**config.mk**
```make
export PLATFORM = asap7
export DESIGN_NAME = clk_div_prog
export DESIGN_NICKNAME = d
export VERILOG_FILES = /design/src/rtl/clk_div_pkg.sv /design/src/rtl/div_shadow_reg.sv /design/src/rtl/clk_div_prog.sv
export SDC_FILE = /design/constraint.sdc
export NUM_CORES = 1
export LEC_CHECK = 0
export ABC_AREA = 1
export BUFFER_PORTS_ARGS = -buffer_cell BUFx4_ASAP7_75t_R
export CAP_MARGIN = 25
export CORE_MARGIN = 1.2
export CORE_UTILIZATION = 35
export CORNER = TC
export CTS_CLUSTER_SIZE = 12
export DETAILED_ROUTE_END_ITERATION = 10
export GPL_ROUTABILITY_DRIVEN = 0
export PLACE_DENSITY = 0.51
export SYNTH_ARGS = -nofsm -noshare
export SYNTH_HDL_FRONTEND = slang
export SYNTH_SLANG_ARGS = --single-unit
```
**constraint.sdc**
```tcl
# times in ps, capacitances in fF
create_clock -name clk_in -period 860 [get_ports clk_in]
set_input_delay 86 -clock clk_in [delete_from_list [all_inputs] [get_ports clk_in]]
set_output_delay 86 -clock clk_in [all_outputs]
set_load 10 [all_outputs]
```
**src/rtl/clk_div_pkg.sv**
```systemverilog
// Shared constants and types for the programmable clock divider.
package clk_div_pkg;

  // Smallest ratio the divider accepts. A ratio of 1 would leave no low phase.
  localparam int DIV_MIN = 2;

  // Default counter width and the ratio in force after reset.
  localparam int CNT_W_DEF     = 8;
  localparam int DIV_RESET_DEF = 4;

  typedef logic [CNT_W_DEF-1:0] div_t;

endpackage

```
**src/rtl/div_shadow_reg.sv**
```systemverilog
// Shadow register for the divide ratio. It checks each load and holds the
// newest accepted ratio until the divider reaches a period boundary. The
// ratio is then handed over on the wrap edge, so clk_out never glitches.
module div_shadow_reg
  import clk_div_pkg::*;
#(
  parameter int CNT_W = CNT_W_DEF
) (
  input  logic             clk_in,
  input  logic             reset,
  input  logic             load_i,
  input  logic [CNT_W-1:0] load_val_i,
  input  logic             wrap_i,
  output logic             apply_o,
  output logic [CNT_W-1:0] apply_val_o,
  output logic             ack_o,
  output logic             err_o
);

  logic             pend_valid_q, pend_valid_d;
  logic [CNT_W-1:0] pend_val_q, pend_val_d;
  logic             ack_q, ack_d;
  logic             err_q, err_d;
  logic             load_ok;

  // A wrap applies whatever was pending before this edge. A load on the same
  // edge therefore becomes the next pending ratio.
  assign apply_o     = wrap_i & pend_valid_q;
  assign apply_val_o = pend_val_q;
  assign ack_o       = ack_q;
  assign err_o       = err_q;

  // Next-state for the pending ratio and the ack/err pulses
  always_comb begin
    pend_valid_d = pend_valid_q;
    pend_val_d   = pend_val_q;
    load_ok      = load_i && (load_val_i >= CNT_W'(DIV_MIN));
    err_d        = load_i && !load_ok;
    ack_d        = apply_o;
    if (apply_o) begin
      pend_valid_d = 1'b0;
    end
    if (load_ok) begin
      pend_valid_d = 1'b1;
      pend_val_d   = load_val_i;
    end
  end

  // State registers, cleared asynchronously
  always_ff @(posedge clk_in or posedge reset) begin
    if (reset) begin
      pend_valid_q <= 1'b0;
      pend_val_q   <= '0;
      ack_q        <= 1'b0;
      err_q        <= 1'b0;
    end else begin
      pend_valid_q <= pend_valid_d;
      pend_val_q   <= pend_val_d;
      ack_q        <= ack_d;
      err_q        <= err_d;
    end
  end

endmodule

```
**src/rtl/clk_div_prog.sv**
```systemverilog
// Programmable integer clock divider. Divides clk_in by div_cur and produces
// a near-50% duty clk_out with a tick pulse on every period wrap. The fall of
// clk_out lines up with tick.
module clk_div_prog
  import clk_div_pkg::*;
#(
  parameter int CNT_W     = CNT_W_DEF,
  parameter int DIV_RESET = DIV_RESET_DEF
) (
  input  logic             clk_in,
  input  logic             reset,
  input  logic             enable,
  input  logic [CNT_W-1:0] div_val,
  input  logic             div_load,
  output logic             clk_out,
  output logic             tick,
  output logic             div_ack,
  output logic             div_err,
  output logic [CNT_W-1:0] div_cur
);

  localparam logic [CNT_W-1:0] ONE       = CNT_W'(1);
  localparam logic [CNT_W-1:0] DIV_INIT  = CNT_W'(DIV_RESET);

  logic [CNT_W-1:0] cnt_q, cnt_d;
  logic [CNT_W-1:0] div_cur_q, div_cur_d;
  logic             clk_out_q, clk_out_d;
  logic             tick_q, tick_d;
  logic             wrap;
  logic             apply;
  logic [CNT_W-1:0] apply_val;

  div_shadow_reg #(
    .CNT_W (CNT_W)
  ) u_shadow (
    .clk_in      (clk_in),
    .reset       (reset),
    .load_i      (div_load),
    .load_val_i  (div_val),
    .wrap_i      (wrap),
    .apply_o     (apply),
    .apply_val_o (apply_val),
    .ack_o       (div_ack),
    .err_o       (div_err)
  );

  // Period counter, ratio update and output generation.
  // clk_out is set from the values being registered on this edge. A restart
  // at cnt=0 under any legal ratio therefore always drives it low.
  always_comb begin
    cnt_d     = cnt_q;
    div_cur_d = div_cur_q;
    tick_d    = 1'b0;
    wrap      = enable && (cnt_q == (div_cur_q - ONE));
    if (enable) begin
      if (wrap) begin
        cnt_d  = '0;
        tick_d = 1'b1;
      end else begin
        cnt_d = cnt_q + ONE;
      end
    end
    if (apply) begin
      div_cur_d = apply_val;
    end
    clk_out_d = (cnt_d >= (div_cur_d >> 1));
  end

  // Counter and output registers, cleared asynchronously
  always_ff @(posedge clk_in or posedge reset) begin
    if (reset) begin
      cnt_q     <= '0;
      div_cur_q <= DIV_INIT;
      clk_out_q <= 1'b0;
      tick_q    <= 1'b0;
    end else begin
      cnt_q     <= cnt_d;
      div_cur_q <= div_cur_d;
      clk_out_q <= clk_out_d;
      tick_q    <= tick_d;
    end
  end

  assign clk_out = clk_out_q;
  assign tick    = tick_q;
  assign div_cur = div_cur_q;

endmodule

```
**asap7_excerpts/config.mk**
```make
# Some lines of asap7/config.mk
# The design's config.mk overrides what is set with ?=.
export DONT_USE_CELLS          = *x1p*_ASAP7* *xp*_ASAP7*
export DONT_USE_CELLS          += SDF* ICG*
export PLACE_DENSITY ?= 0.60
export MIN_ROUTING_LAYER       ?= M2
export MIN_CLK_ROUTING_LAYER   ?= M4
export MAX_ROUTING_LAYER       ?= M7
```
**asap7_excerpts/tech.lef**
```lef
# Some lines of asap7/lef/asap7_tech_1x_201209.lef
LAYER M2
  TYPE ROUTING ;
  DIRECTION HORIZONTAL ;
  WIDTH 0.018 ;
  PITCH 0.045 0.036 ;
END M2
LAYER M3
  TYPE ROUTING ;
  DIRECTION VERTICAL ;
  PITCH 0.036 ;
  WIDTH 0.018 ;
END M3
LAYER M4
  TYPE ROUTING ;
  DIRECTION HORIZONTAL ;
  PITCH 0.048 ;
  WIDTH 0.024 ;
END M4
LAYER M5
  TYPE ROUTING ;
  DIRECTION VERTICAL ;
  PITCH 0.048 ;
  WIDTH 0.024 ;
END M5
LAYER M6
  TYPE ROUTING ;
  DIRECTION HORIZONTAL ;
  PITCH 0.064 ;
  WIDTH 0.032 ;
END M6
LAYER M7
  TYPE ROUTING ;
  DIRECTION VERTICAL ;
  PITCH 0.064 ;
  WIDTH 0.032 ;
  TYPE ROUTING ;
  DIRECTION VERTICAL ;
END M7
# Some lines of asap7/lef/asap7sc7p5t_28_R_1x_220121a.lef
SITE asap7sc7p5t
  CLASS CORE ;
  SIZE 0.054 BY 0.270 ;
END asap7sc7p5t
```
**asap7_excerpts/setRC.tcl**
```tcl
# Some lines of asap7/setRC.tcl
# kohm/um and fF/um, for estimates until the routed wires are extracted.
set_layer_rc -layer M2 -resistance 4.62311E-02 -capacitance 1.84542E-01
set_layer_rc -layer M3 -resistance 3.63251E-02 -capacitance 1.53955E-01
set_layer_rc -layer M4 -resistance 2.03083E-02 -capacitance 1.89434E-01
set_layer_rc -layer M5 -resistance 1.93005E-02 -capacitance 1.71593E-01
set_layer_rc -layer M6 -resistance 1.18619E-02 -capacitance 1.76146E-01
set_layer_rc -layer M7 -resistance 1.25311E-02 -capacitance 1.47030E-01
set_wire_rc -signal -resistance 3.23151E-02 -capacitance 1.73323E-01
set_wire_rc -clock -resistance 5.13971E-02 -capacitance 1.44549E-01
```
**asap7_excerpts/cells.lib**
```liberty
/* An excerpt, not the whole library; the values are those that the flow read. It holds, for a
   selection of cell families, the type with the most total area after synthesis of the first run.
   It also covers part of the worst setup path after synthesis of the first run. Some of that path's
   arcs have their delay table, with only the index points near the path's slews and loads. Of an
   arc's conditions, only those that set its delay on the path are kept. Units and nominal
   conditions, the same in each file, are given once. Everything else is left out. */
/* asap7/lib/NLDM/asap7sc7p5t_AO_RVT_TT_nldm_211120.lib.gz */
library (asap7sc7p5t_AO_RVT_TT_nldm_211120) {
  delay_model : table_lookup;
  capacitive_load_unit (1,ff);
  leakage_power_unit : "1pW";
  time_unit : "1ps";
  voltage_unit : "1V";
  nom_temperature : 25;
  nom_voltage : 0.7;
  operating_conditions (PVT_0P7V_25C) {
    process : 1;
    temperature : 25;
    voltage : 0.7;
  }
  lu_table_template (delay_template_7x7_x1) {
    variable_1 : input_net_transition;
    variable_2 : total_output_net_capacitance;
  }
  cell (AOI21x1_ASAP7_75t_R) {
    area : 0.11664;
    pin (Y) {
      direction : output;
      function : "(!A1 * !B) + (!A2 * !B)";
      max_capacitance : 23.04;
      timing () {
        related_pin : "B";
        timing_sense : negative_unate;
        timing_type : combinational;
        when : "(A1 * !A2)";
        cell_fall (delay_template_7x7_x1) {
          index_1 ("20, 40");
          index_2 ("0.72, 1.44, 2.88");
          values ( \
            "10.8268, 13.32, 17.3159", \
            "14.1958, 17.6991, 23.159" \
          );
        }
      }
    }
    pin (A1) {
      direction : input;
      capacitance : 1.11252;
    }
    pin (A2) {
      direction : input;
      capacitance : 0.963289;
    }
    pin (B) {
      direction : input;
      capacitance : 1.13437;
    }
  }
}
/* asap7/lib/NLDM/asap7sc7p5t_INVBUF_RVT_TT_nldm_220122.lib.gz */
library (asap7sc7p5t_INVBUF_RVT_TT_nldm_211120) {
  lu_table_template (delay_template_7x7_x1) {
    variable_1 : input_net_transition;
    variable_2 : total_output_net_capacitance;
  }
  cell (BUFx12f_ASAP7_75t_R) {
    area : 0.26244;
    pin (Y) {
      direction : output;
      function : "A";
      max_capacitance : 368.64;
      timing () {
        related_pin : "A";
        timing_sense : positive_unate;
        timing_type : combinational;
        cell_rise (delay_template_7x7_x1) {
          index_1 ("40, 80");
          index_2 ("5.76, 11.52, 23.04");
          values ( \
            "25.062, 27.7024, 32.2982", \
            "31.7529, 34.5034, 39.1339" \
          );
        }
      }
    }
    pin (A) {
      direction : input;
      capacitance : 2.34288;
    }
  }
  cell (INVx1_ASAP7_75t_R) {
    area : 0.04374;
    pin (Y) {
      direction : output;
      function : "!A";
      max_capacitance : 46.08;
      timing () {
        related_pin : "A";
        timing_sense : negative_unate;
        timing_type : combinational;
        cell_fall (delay_template_7x7_x1) {
          index_1 ("20, 40");
          index_2 ("0.72, 1.44");
          values ( \
            "10.1061, 13.3743", \
            "13.269, 17.8226" \
          );
        }
      }
    }
    pin (A) {
      direction : input;
      capacitance : 0.619928;
    }
  }
}
/* asap7/lib/NLDM/asap7sc7p5t_SEQ_RVT_TT_nldm_220123.lib */
library (asap7sc7p5t_SEQ_RVT_TT_nldm_220123) {
  lu_table_template (delay_template_7x7) {
    variable_1 : input_net_transition;
    variable_2 : total_output_net_capacitance;
  }
  cell (DFFASRHQNx1_ASAP7_75t_R) {
    area : 0.37908;
    leakage_power () {
      value : 288.555;
    }
    pin (QN) {
      direction : output;
      function : "IQN";
      max_capacitance : 46.08;
      timing () {
        related_pin : "CLK";
        timing_sense : non_unate;
        timing_type : rising_edge;
        cell_fall (delay_template_7x7) {
          index_1 ("5, 10");
          index_2 ("2.88, 5.76");
          values ( \
            "67.2161, 80.6453", \
            "68.9454, 82.3745" \
          );
        }
      }
    }
    pin (CLK) {
      direction : input;
      capacitance : 0.462899;
    }
    pin (D) {
      direction : input;
      capacitance : 0.561679;
    }
    pin (RESETN) {
      direction : input;
      capacitance : 0.73979;
    }
    pin (SETN) {
      direction : input;
      capacitance : 1.07945;
    }
    ff (IQN,IQNN) {
      clear : "!SETN";
      clocked_on : "CLK";
      next_state : "!D";
      preset : "!RESETN";
    }
  }
}
/* asap7/lib/NLDM/asap7sc7p5t_SIMPLE_RVT_TT_nldm_211120.lib.gz */
library (asap7sc7p5t_SIMPLE_RVT_TT_nldm_211120) {
  lu_table_template (delay_template_7x7_x1) {
    variable_1 : input_net_transition;
    variable_2 : total_output_net_capacitance;
  }
  cell (AND2x4_ASAP7_75t_R) {
    area : 0.1458;
    pin (Y) {
      direction : output;
      function : "(A * B)";
      max_capacitance : 184.32;
      timing () {
        related_pin : "B";
        timing_sense : positive_unate;
        timing_type : combinational;
        cell_rise (delay_template_7x7_x1) {
          index_1 ("20, 40, 80");
          index_2 ("2.88, 5.76");
          values ( \
            "23.3771, 26.9482", \
            "28.2726, 31.9331", \
            "34.775, 38.4717" \
          );
        }
      }
    }
    pin (A) {
      direction : input;
      capacitance : 1.02282;
    }
    pin (B) {
      direction : input;
      capacitance : 0.986417;
    }
  }
  cell (NAND2x1_ASAP7_75t_R) {
    area : 0.08748;
    leakage_power () {
      value : 91.2355;
    }
    pin (Y) {
      direction : output;
      function : "(!A) + (!B)";
      max_capacitance : 46.08;
    }
    pin (A) {
      direction : input;
      capacitance : 0.990183;
    }
    pin (B) {
      direction : input;
      capacitance : 0.990331;
    }
  }
  cell (NAND3x2_ASAP7_75t_R) {
    area : 0.2916;
    pin (Y) {
      direction : output;
      function : "(!A) + (!B) + (!C)";
      max_capacitance : 92.16;
      timing () {
        related_pin : "C";
        timing_sense : negative_unate;
        timing_type : combinational;
        cell_rise (delay_template_7x7_x1) {
          index_1 ("5, 10, 20");
          index_2 ("2.88, 5.76, 11.52");
          values ( \
            "17.5812, 23.5632, 35.2645", \
            "19.3712, 25.4416, 37.1671", \
            "22.8768, 28.9642, 40.6986" \
          );
        }
      }
    }
    pin (A) {
      direction : input;
      capacitance : 2.64384;
    }
    pin (B) {
      direction : input;
      capacitance : 2.58437;
    }
    pin (C) {
      direction : input;
      capacitance : 2.38467;
    }
  }
  cell (NOR2x1_ASAP7_75t_R) {
    area : 0.08748;
    leakage_power () {
      value : 82.0628;
    }
    pin (Y) {
      direction : output;
      function : "(!A * !B)";
      max_capacitance : 46.08;
    }
    pin (A) {
      direction : input;
      capacitance : 1.00136;
    }
    pin (B) {
      direction : input;
      capacitance : 1.01718;
    }
  }
  cell (NOR2x2_ASAP7_75t_R) {
    area : 0.1458;
    pin (Y) {
      direction : output;
      function : "(!A * !B)";
      max_capacitance : 92.16;
      timing () {
        related_pin : "A";
        timing_sense : negative_unate;
        timing_type : combinational;
        cell_fall (delay_template_7x7_x1) {
          index_1 ("5, 10, 20, 40, 80");
          index_2 ("1.44, 2.88, 5.76, 11.52");
          values ( \
            "8.76278, 11.2455, 16.0231, 25.4734", \
            "10.4477, 12.9059, 17.7242, 27.2258", \
            "13.5865, 16.426, 21.2654, 30.7164", \
            "18.053, 21.9103, 27.9938, 37.7915", \
            "24.284, 29.2631, 37.7358, 50.7992" \
          );
        }
      }
    }
    pin (A) {
      direction : input;
      capacitance : 1.93079;
    }
    pin (B) {
      direction : input;
      capacitance : 2.05083;
    }
  }
}
```
# Word-level counts from Yosys, hierarchy flattened
# Index checks and enable logic that the tools add are counted.
totals:
  wordCells: 27
  register_bits: 29
  out_inout_bits: 12
  in_bits: 12
op_classes:
  eq_ne: 1
  n_reduce_logical: 5
  addsub: 2
  magnitude_cmp: 2
  muxes: 7
  bitwise_logic: 1
ops:
  columns: ["op", "n"]
  rows:
  - ["8-bit 2-to-1 mux", 3]
  - ["8-bit by 1-bit adder with 8-bit output (second input constant)", 1]
  - ["8-bit equality test", 1]
  - ["8-bit by 2-bit greater-or-equal comparator with 1-bit output (second input constant)", 1]
  - ["8-bit by 7-bit greater-or-equal comparator with 1-bit output", 1]
  - ["8-bit by 1-bit subtractor with 8-bit output (second input constant)", 1]
  - ["1-bit 2-to-1 mux", 4]
  - ["1-bit logical AND", 3]
  - ["2-bit nonzero test", 1]
  - ["1-bit AND", 1]
  - ["1-bit logical NOT", 1]

# Longest topological paths before layout
# Gate-level depths: netlist of the first run.
depth:
  ltp_word: 6
  ltp_mapped: 17
  ltp_nobuf: 16

# Hierarchy
# A second synthesis of the first run with hierarchy kept.
hier_totals:
  cells_unflattened: 218
  area_unflattened_um2: 29.262
modules_own_cells:
  columns: ["module", "n_inst", "area_each_um2", "cells_each", "seq_area_each_um2"]
  rows:
  - ["clk_div_prog", 1, 20.893, 156, 6.823]
  - ["div_shadow_reg", 1, 8.369, 62, 4.170]

# Worst setup path before layout of the first run
# No wires, ideal clock.
synth_timing:
  kind: "flip-flop to flip-flop"
  from: "reg div_cur_q[1] (netlist: div_cur[1])"
  to: "reg clk_out_q (netlist: clk_out)"
  setup_slack_ps: 474.3
  n_path_buf: 1
  stages_incl_launch_ff: 16
  setup_time_ps: 23.7
  required_ps: 836.3
  synth_period_minus_slack_ps: 385.7
  arrival_time_ps: 362.0
  path_cell_list: "DFFASRHQNx1 -> NAND2x2 -> NOR2x2 -> NAND2x2 -> AND2x4 -> NOR2x2 -> NAND2x2 -> INVx3 -> NAND3x2 -> BUFx12f -> NOR2x2 -> OAI21x1 -> INVx1 -> OAI21x1 -> AOI21x1 -> OAI21x1"
synth_between:
  elab_chain_len: 6
  word_cells_on_any_way: 8
  classes_between: "1 x add/sub; 1 x order compare; 1 x eq/ne; 3 x mux; 1 x bitwise; 1 x reduce/logical"
synth_lines:
  columns: ["element", "line_no", "rtl"]
  rows:
  - ["start, declared", "clk_div_prog.sv:26", "logic [CNT_W-1:0] div_cur_q, div_cur_d;"]
  - ["start signal, assigned", "clk_div_prog.sv:78", "div_cur_q <= div_cur_d;"]
  - ["8-bit by 1-bit subtractor with 8-bit output", "clk_div_prog.sv:54", "wrap = enable && (cnt_q == (div_cur_q - ONE));"]
  - ["8-bit equality test", "clk_div_prog.sv:54", null]
  - ["1-bit logical AND", "clk_div_prog.sv:54", null]
  - ["8-bit 2-to-1 mux or 1-bit AND (tied branches)", "clk_div_prog.sv:56, div_shadow_reg.sv:28", null]
  - ["8-bit 2-to-1 mux (on tied branches)", "clk_div_prog.sv:55, clk_div_prog.sv:63", null]
  - ["8-bit by 7-bit greater-or-equal comparator with 1-bit output (*)", "clk_div_prog.sv:66", "clk_out_d = (cnt_d >= (div_cur_d >> 1));"]
  - ["via clk_out_d", "clk_div_prog.sv:27", "logic clk_out_q, clk_out_d;"]
  - ["end signal, assigned", "clk_div_prog.sv:79", "clk_out_q <= clk_out_d;"]
  - ["end, declared", "clk_div_prog.sv:27", null]
# Mark *: on every way through the listed nets, which the timed path passes. The rest lies on a longest branch.
# A chain may end at the register's enable or synchronous reset.

# Final worst setup path of the first run
layout_timing:
  from: "reg div_cur_q[1] (netlist: div_cur[1])"
  to: "reg clk_out_q (netlist: clk_out)"
layout_between:
  elab_chain_len: 6
  word_cells_on_any_way: 8
  classes_between: "1 x add/sub; 1 x order compare; 1 x eq/ne; 3 x mux; 1 x bitwise; 1 x reduce/logical"
layout_lines:
  columns: ["element", "line_no", "rtl"]
  rows:
  - ["8-bit by 1-bit subtractor with 8-bit output", "clk_div_prog.sv:54", null]
  - ["8-bit equality test", "clk_div_prog.sv:54", null]
  - ["1-bit logical AND", "clk_div_prog.sv:54", null]
  - ["1-bit AND", "div_shadow_reg.sv:28", "assign apply_o = wrap_i & pend_valid_q;"]
  - ["via apply", "clk_div_prog.sv:30", "logic apply;"]
  - ["8-bit 2-to-1 mux", "clk_div_prog.sv:63", "if (apply) begin"]
  - ["8-bit by 7-bit greater-or-equal comparator with 1-bit output", "clk_div_prog.sv:66", null]
  - ["via clk_out_d", "clk_div_prog.sv:27", null]
# The timed path passes the listed nets, and every way through them passes these cells.

# The excerpt's cells in the synthesized netlist of the first run
synth_cells_by_type:
  columns: ["cell", "n", "total_area_um2"]
  rows:
  - ["DFFASRHQNx1", 29, 10.993]
  - ["NOR2x1", 29, 2.537]
  - ["NAND2x1", 23, 2.012]
  - ["AOI21x1", 15, 1.750]
  - ["INVx1", 28, 1.225]
  - ["AND2x4", 4, 0.583]
  - ["NAND3x2", 2, 0.583]
  - ["NOR2x2", 4, 0.583]
  - ["BUFx12f", 2, 0.525]
  - ["other types (24)", 87, 9.710]
  - ["all cells", 223, 30.501]

# Worst setup path after synthesis of the first run, arc by arc
# No wires, ideal clock.
synth_path_start:
  kind: "flip-flop to flip-flop"
  launch_clk_at_ps: 0.0
synth_path_arcs:
  columns: ["cell", "arc", "edge_in_out", "input_transition_ps", "load_fF", "cell_delay_ps", "t_out_ps"]
  rows:
  - ["DFFASRHQNx1", "CLK -> QN", "rise -> fall", 0.0, 4.36, 72.4, 72.4]
  - ["NAND2x2", "A -> Y", "fall -> rise", 47.6, 7.17, 37.3, 109.7]
  - ["NOR2x2", "A -> Y", "rise -> fall", 45.1, 6.03, 29.7, 139.4]
  - ["NAND2x2", "B -> Y", "fall -> rise", 32.7, 2.90, 20.6, 160.0]
  - ["AND2x4", "B -> Y", "rise -> rise", 22.6, 1.86, 22.7, 182.8]
  - ["NOR2x2", "A -> Y", "rise -> fall", 9.7, 1.85, 11.0, 193.8]
  - ["NAND2x2", "A -> Y", "fall -> rise", 14.2, 3.08, 17.0, 210.8]
  - ["INVx3", "A -> Y", "rise -> fall", 21.1, 4.12, 12.9, 223.7]
  - ["NAND3x2", "C -> Y", "fall -> rise", 14.2, 8.22, 32.0, 255.7]
  - ["BUFx12f", "A -> Y", "rise -> rise", 54.1, 11.17, 29.9, 285.6]
  - ["NOR2x2", "B -> Y", "rise -> fall", 15.0, 0.95, 9.6, 295.1]
  - ["OAI21x1", "A2 -> Y", "fall -> rise", 16.6, 1.61, 17.0, 312.1]
  - ["INVx1", "A -> Y", "rise -> fall", 24.9, 0.95, 12.0, 324.1]
  - ["OAI21x1", "A2 -> Y", "fall -> rise", 12.8, 1.13, 14.0, 338.2]
  - ["AOI21x1", "B -> Y", "rise -> fall", 20.4, 0.95, 11.7, 349.9]
  - ["OAI21x1", "A2 -> Y", "fall -> rise", 14.3, 0.56, 12.1, 362.0]
synth_capture:
  arrival_time_ps: 362.0
  required_ps: 836.3
  setup_slack_ps: 474.3

==> reports/results.tsv, run 1 <==
stage	metric	value	unit
floorplan	die width	11.7	um
routing	via count	1840	
sta	Final min period	424	ps
sta	max-slew violations	0	
logic_synthesis	count of cell types in the netlist	33	
global_routing	first-pass GRT wire length	840	um
cts	post-cts repair resize count	0	
sta	Fmax	2.36	GHz
cts	CTS Sinks	29	
floorplan	num ports	24	
sta	worst setup margin	436	ps
sta	Final Hold Vio Count	0	
global_routing	largest net degree at the start of global routing	30	
routing	Pre-antenna DRT Iters	4	
cells_and_area	area grow syn2layout	17.6	%
cells_and_area	fin cells	343	
floorplan	initial core utilization	35.8	%
cts	root buf cell	BUFx2	
logic_synthesis	area share of xor/xnor cells in the synthesized design	5.31	%
power	maximum vdd drop	0.841	mV
sta	slew of the pin with the lowest slew margin	103	ps
logic_synthesis	synthesized instance count	223	
routing	vias per cell	5.36	
logic_synthesis	Yosys Warn Count	1	
placement	placed wire-length estimate	423	um
placement	dpl ws	431	ps
sta	setup TNS	0	ps
run	Max-Cap Viols	0	
cts	hold-fix buffers at CTS	0	
routing	WL/cell	1.52	um
cts	CTS Buffer Depth	2	
placement	number of port buffers	23	
power	P_leak	27.0	nW
logic_synthesis	share of the synthesized area in the top cell type	36.0	%
cts	Clock Latency Late Sink	51	ps
sta	RSZ-0062 raised after global routing	false	
cts	CTS buffer count	5	
logic_synthesis	post-synthesis compound-gate area fraction	15.6	%
cts	TritonCTS clock tree	built	
logic_synthesis	adder-cell share of the synthesized area	0	%
global_routing	GR Overflow Total	0	
logic_synthesis	Area contributors post-synth	DFFASRHQNx1 36%, NOR2x1 8.3%, NAND2x1 6.6%	
sta	Tcrit/Tclk final	49.3	%
global_routing	gr usage total	4.85	%
cells_and_area	ANT cells	0	
routing	final wirelength	522	um
logic_synthesis	sequential area share after synthesis	36.0	%
worst_setup_path	crit path max fanout	15	
hold_path	Min-Delay Path Class	input port to flop	
worst_setup_path	Setup CP Type	flop to flop	
power	PwrDens	4570	nW/um^2
cells_and_area	layout cell share with drive strength beyond 1	29.1	%
placement	placed cell count	335	
cts	CTS H-tree lvls	2	
routing	DRC errors left	0	
routing	initial DRC count	20	
worst_setup_path	element type at the critical path end	flop	
cells_and_area	fin nets	286	
logic_synthesis	largest family of logic cells by synthesized area	simple AND/OR/NAND/NOR gates	
sta	max_slew headroom	67.7	%
sta	setup violators final	0	
floorplan	Die H	11.7	um
floorplan	core area	85.3	um^2
logic_synthesis	Simple-Gate Fraction of Synth Area	33.6	%
sta	hold slack	57.8	ps
worst_setup_path	Critical Path RT	893	ps
power	total power	0.164	mW
logic_synthesis	#FFs+latches synth	29	
global_routing	vias in the first global route	1788	
floorplan	Rows	34	
worst_setup_path	critical path data arrival time	457	ps
routing	ANT nets after route	0	
cts	Reg clk slew, reported paths	32	ps
logic_synthesis	synthesized cell area	30.5	um^2
worst_setup_path	CP Launch Type	flop	
cts	Post-CTS Repair Setup Buffers	0	
floorplan	Die Area	138	um^2
sta	Worst Skew	5.73	ps
logic_synthesis	Avg Inst Size Synth	0.137	um^2
logic_synthesis	largest area contributor in the netlist	DFFASRHQNx1	
run_status	status	finished, final reports clean	
==> metrics by stage <==
step	utilization [%]	area, um^2
after global routing	42.1	35.9
final	42.1	35.9
after detailed placement	41.1	35.0
after global placement	41.1	35.0
after CTS	42.1	35.9
after floorplan	-	31.7
==> flip-flops by register name, summed over array words and instances, names as in the netlist <==
signal                 cells
u_shadow.apply_val_o       8
u_shadow.ack_o             1
u_shadow.pend_valid_q      1
div_cur                    8
cnt_q                      8
u_shadow.err_o             1
clk_out                    1
tick                       1
==> layer usage <==
metal,wire length (um),vias up,GRT usage (%)
M1,-,754,-
M5,18,0,1.90
M2,216,1020,10.3
M4,24,17,1.17
M3,263,49,10.1
M6,0,0,0
M7,0,-,0
==> worst max-delay path: stages (launching register included) <==
cell and delay [ps]:
DFFASRHQNx1 82, NAND2x2 39, NOR2x2 31, NAND2x2 22, AND2x4 26, NOR2x2 11
NAND2x2 18, INVx3 13, NAND3x2 53, INVx4 23, NAND2x1 25, AOI21x1 15
OAI21x1 18, AOI21x1 14, OAI21x1 13
==> path summary, 6_finish.rpt <==
path	depth (start not counted)	slack, ps	start	endpoint
worst max-delay path	14	436	div_cur[1]$_DFF_PP0_	clk_out$_DFF_PP0_
worst max register to register	14	436	div_cur[1]$_DFF_PP0_	clk_out$_DFF_PP0_
max in group asynchronous	3	739	reset	div_cur[2]$_DFF_PP1_
min in group asynchronous	3	71	reset	u_shadow.apply_val_o[0]$_DFFE_PP0P_
worst min register to register	2	76	u_shadow.pend_valid_q$_DFFE_PP0P_	div_cur[7]$_DFF_PP0_
worst min-delay path	2	58	div_val[5]	u_shadow.apply_val_o[5]$_DFFE_PP0P_
==> report_power, final <==
part           switching [mW]  leakage [nW]  internal [mW]
Combinational          0.0466          21.0         0.0354
Clock                  0.0142          1.02         0.0167
Sequential            0.00914          4.97         0.0417
Total                  0.0700          27.0         0.0938
==> synthesized netlist by cell type (all sizes together) <==
cell,count
INV,36
NAND2,34
NOR2,33
DFFASRHQN,29
OAI21,16
AOI21,15
AO21,12
AND2,9
BUF,8
XOR2,8
AND3,5
NAND3,5
OR3,4
NOR3,2
OR2,2
XNOR2,2
OA21,1
OR4,1
TIEHI,1
==> layout make-up <==
type                            instances  area [um^2]
Clock buffer                            8        0.846
Tap cell                               68         1.98
Multi-Input combinational cell        149         16.6
Inverter                               36         1.74
Sequential cell                        29         11.0
Timing Repair Buffer                   24         2.43
Tie cell                               29         1.27
Fill cell                             480         49.4
==> cells in the final DEF (no fill, tap or decap) <==
cell,instances
INVx4,1
OR2x2,2
OR3x2,1
AND3x2,1
XNOR2x2,2
BUFx3,1
XOR2x2,7
BUFx10,2
NAND2x1,23
BUFx4,23
INVx2,6
AOI21x1,15
BUFx2,6
DFFASRHQNx1,29
NAND3x1,3
NOR2x2,4
XOR2x1,1
TIEHIx1,29
INVx1,28
OA21x2,1
AND2x4,4
AO21x1,12
NOR3x1,2
AND2x2,5
OAI21x1,16
OR4x1,1
INVx3,1
NAND3x2,2
NAND2x2,11
OR3x1,3
NOR2x1,29
AND3x1,4
==> cell families (layout without fill, tap and decap cells) <==
family          count (synthesis)  in the layout
simple gates                   95             95
flops                          29             29
compound gates                 44             44
xor+xnor                       10             10
buf+inv                        44             68
other cells                     1             29
Power figures use the tool's default switching activity.
==> inputs of run 2 (changes only) <==
--- a/config.mk
+++ b/config.mk
@@ -5,7 +5,7 @@
 export SDC_FILE = /design/constraint.sdc
 export NUM_CORES = 1
 export LEC_CHECK = 0
-export ABC_AREA = 1
+export ABC_AREA = 0
 export BUFFER_PORTS_ARGS = -buffer_cell BUFx4_ASAP7_75t_R
 export CAP_MARGIN = 25
 export CORE_MARGIN = 1.2
==> constraint.sdc (replaced) <==
# times in ps, capacitances in fF
create_clock -name clk_in -period 430 [get_ports clk_in]
set_input_delay 43 -clock clk_in [delete_from_list [all_inputs] [get_ports clk_in]]
set_output_delay 43 -clock clk_in [all_outputs]
set_load 10 [all_outputs]
==> reports/results.tsv, run 2 <==
stage	metric	value	unit	change
cells_and_area	fin cells	298		was 343
logic_synthesis	area share of xor/xnor cells in the synthesized design	10.4	%	was 5.31%
run_status	status	finished, final reports clean		unchanged
sta	max_slew headroom	48.4	%	was 67.7%
placement	placed cell count	290		was 335
cts	CTS Sinks	29		unchanged
routing	initial DRC count	38		was 20
global_routing	gr usage total	5.22	%	was 4.85%
cells_and_area	ANT cells	0		unchanged
global_routing	vias in the first global route	1680		was 1788
logic_synthesis	share of the synthesized area in the top cell type	41.9	%	was 36.0%
logic_synthesis	sequential area share after synthesis	41.9	%	was 36.0%
worst_setup_path	crit path launch	div_cur[3]$_DFF_PP0_		was div_cur[1]$_DFF_PP0_
floorplan	initial core utilization	36.5	%	was 35.8%
worst_setup_path	max incr delay on CP	87	ps	was 82 ps
sta	Tcrit/Tclk final	95.3	%	was 49.3%
routing	Pre-antenna DRT Iters	3		was 4
hold_path	hold path start	div_load		was div_val[5]
logic_synthesis	Simple-Gate Fraction of Synth Area	24.7	%	was 33.6%
cts	post-cts repair resize count	0		unchanged
sta	setup violators final	0		unchanged
sta	max-slew violations	0		unchanged
logic_synthesis	Avg Inst Size Synth	0.147	um^2	was 0.137 um^2
floorplan	Die H	11.1	um	was 11.7 um
routing	WL/cell	1.64	um	was 1.52 um
worst_setup_path	crit path max fanout	8		was 15
cells_and_area	layout cell share with drive strength beyond 1	36.0	%	was 29.1%
worst_setup_path	CP top delay family	simple AND/OR/NAND/NOR gates		unchanged
logic_synthesis	#FFs+latches synth	29		unchanged
cts	hold-fix buffers at CTS	0		unchanged
worst_setup_path	Worst path slowest cell	DFFASRHQNx1		unchanged
sta	slew of the pin with the lowest slew margin	165	ps	was 103 ps
power	maximum vdd drop	2.51	mV	was 0.841 mV
sta	Final min period	410	ps	was 424 ps
worst_setup_path	R2R Path Start	div_cur[3]$_DFF_PP0_		was div_cur[1]$_DFF_PP0_
routing	final wirelength	489	um	was 522 um
global_routing	GR Overflow Total	0		unchanged
worst_setup_path	Critical Path RT	462	ps	was 893 ps
logic_synthesis	ys async rst share	100	%	unchanged
placement	placed wire-length estimate	389	um	was 423 um
logic_synthesis	Area contributors post-synth	DFFASRHQNx1 42%, XNOR2x2 7.3%, NAND2x1 4.3%		was DFFASRHQNx1 36%, NOR2x1 8.3%, NAND2x1 6.6%
cts	root buf cell	BUFx2		unchanged
power	total power	0.505	mW	was 0.164 mW
worst_setup_path	Buf/Inv on CP	0		was 2
cts	Clock Latency Late Sink	50	ps	was 51 ps
floorplan	Rows	31		was 34
cts	CTS buffer count	5		unchanged
sta	Final Hold Vio Count	0		unchanged
floorplan	Die Area	122	um^2	was 138 um^2
logic_synthesis	largest area contributor in the netlist	DFFASRHQNx1		unchanged
floorplan	num ports	24		unchanged
sta	RSZ-0062 raised after global routing	false		unchanged
power	PwrDens	15700	nW/um^2	was 4570 nW/um^2
logic_synthesis	Yosys Warn Count	1		unchanged
run	Max-Cap Viols	0		unchanged
logic_synthesis	largest family of logic cells by synthesized area	simple AND/OR/NAND/NOR gates		unchanged
floorplan	die width	11.1	um	was 11.7 um
global_routing	largest net degree at the start of global routing	20		was 30
worst_setup_path	Setup CP Type	flop to flop		unchanged
sta	Fmax	2.44	GHz	was 2.36 GHz
sta	setup TNS	0	ps	unchanged
logic_synthesis	count leader, synth	DFFASRHQNx1		
placement	number of port buffers	23		unchanged
logic_synthesis	count of cell types in the netlist	34		was 33
cells_and_area	most frequent cells in the layout	29 x DFFASRHQNx1, 29 x TIEHIx1, 24 x INVx1, 23 x BUFx4, 13 x NAND2x1		was 29 x NOR2x1, 29 x DFFASRHQNx1, 29 x TIEHIx1, 28 x INVx1
cts	TritonCTS clock tree	built		unchanged
worst_setup_path	crit-path cells	AND4x2 > XNOR2x2 > AO21x1 > OR4x1 > AO21x1 > XNOR2x2 > NOR3x1 > AOI211x1 > OAI21x1		was NAND2x2 > NOR2x2 > NAND2x2 > AND2x4 > NOR2x2 > NAND2x2 > INVx3 > NAND3x2 > INVx4 > NAND2x1 > AOI21x1 > OAI21x1 > AOI21x1 > OAI21x1
routing	DRC errors left	0		unchanged
cts	Reg clk slew, reported paths	29	ps	was 32 ps
worst_setup_path	CP Launch Type	flop		unchanged
logic_synthesis	synth cell count leaders	29 x DFFASRHQNx1, 24 x INVx1, 13 x NAND2x1		was 29 x DFFASRHQNx1, 29 x NOR2x1, 28 x INVx1
logic_synthesis	ys flop type	DFFASRHQNx1		unchanged
cts	CTS Buffer Depth	2		unchanged
routing	via count	1782		was 1840
worst_setup_path	critical path data arrival time	441	ps	was 457 ps
logic_synthesis	post-synthesis compound-gate area fraction	14.9	%	was 15.6%
hold_path	Min-Delay Path Class	input port to flop		unchanged
global_routing	first-pass GRT wire length	819	um	was 840 um
routing	ANT nets after route	0		unchanged
cts	Post-CTS Repair Setup Buffers	0		unchanged
worst_setup_path	element type at the critical path end	flop		unchanged
logic_synthesis	adder-cell share of the synthesized area	1.00	%	was 0%
cells_and_area	area grow syn2layout	23.1	%	was 17.6%
floorplan	core area	71.9	um^2	was 85.3 um^2
logic_synthesis	synthesized instance count	178		was 223
cells_and_area	fin nets	247		was 286
sta	Worst Skew	4.61	ps	was 5.73 ps
routing	vias per cell	5.98		was 5.36
logic_synthesis	synthesized cell area	26.2	um^2	was 30.5 um^2
cts	CTS H-tree lvls	2		unchanged
power	P_leak	23.4	nW	was 27.0 nW
==> run 2: cell count changes in the layout (fill, tap and decap cells not counted), sizes merged, moves of 4 or more <==
cell | previous run | this run
AO21 | 12 | 8
NAND2 | 34 | 13
BUF | 32 | 37
OR4 | 1 | 5
INV | 36 | 25
AND5 | 0 | 7
AND3 | 5 | 9
AOI21 | 15 | 4
OA21 | 1 | 10
OAI21 | 16 | 5
XNOR2 | 2 | 12
NOR2 | 33 | 2
==> run 2: routing by layer <==
layer	routed length (um)	part of all wire (%)	global-route usage (%)	vias up
M1	-	-	-	690
M4	35	7.2	2.03	19
M5	13	2.7	1.46	0
M6	0	0	0	0
M7	0	0	0	-
M2	208	43	12.4	997
M3	231	47	9.75	76
==> run 2: cells by family (layout without fill, tap and decap cells) <==
logic type                 count (synthesis)  count (layout)
adders and majority gates                  2               2
other                                      1              29
AOI/OAI and AO/OA                         35              35
and+or+nand+nor                           62              62
DFF                                       29              29
buffers and inverters                     32              62
xor gates and xnor gates                  17              17
==> run 2: path summary, 6_finish.rpt <==
kind                                                     endpoint  slack [ps]  cells past startpoint
worst max-delay path                            clk_out$_DFF_PP0_          20                      9
min in group asynchronous       u_shadow.pend_valid_q$_DFFE_PP0P_          34                      2
worst min register to register  u_shadow.pend_valid_q$_DFFE_PP0P_          64                      1
max in group asynchronous                    div_cur[5]$_DFF_PP0_         305                      3
worst min-delay path                     u_shadow.err_o$_DFF_PP0_          17                      3
worst max register to register                  clk_out$_DFF_PP0_          20                      9
==> run 2: area by class of cell <==
class	instances	area [um^2]
Multi-Input combinational cell	116	13.4
Sequential cell	29	11.0
Timing Repair Buffer	29	2.87
Tap cell	62	1.81
Clock buffer	8	0.846
Inverter	25	1.11
Fill cell	386	39.6
Tie cell	29	1.27
==> run 2: worst min-delay path: cells and delay by family <==
kind | cells | cell delay, ps
buffers and inverters | 2 | 31
AND/OR/NAND/NOR | 1 | 10
==> run 2: stage by stage <==
| step | worst slack [ps] | utilization (%) | hold slack (ps) | cell area [um^2] |
|---|---|---|---|---|
| 6_report | 20.4 | 44.9 | 16.9 | 32.3 |
| 5_1_grt | 3.29 | 44.9 | 13.1 | 32.3 |
| 4_1_cts | 18.5 | 44.9 | 14.7 | 32.3 |
| 3_5_place_dp | 22.9 | 43.7 | 65.7 | 31.4 |
| 3_3_place_gp | 24.9 | 43.7 | 65.9 | 31.4 |
| 2_1_floorplan | 32.3 | - | 47.7 | 27.4 |
==> run 2: where the power goes <==
group	total (mW)	switching (mW)	internal, mW
Sequential	0.144	0.0346	0.109
Combinational	0.300	0.156	0.145
Clock	0.0613	0.0279	0.0334
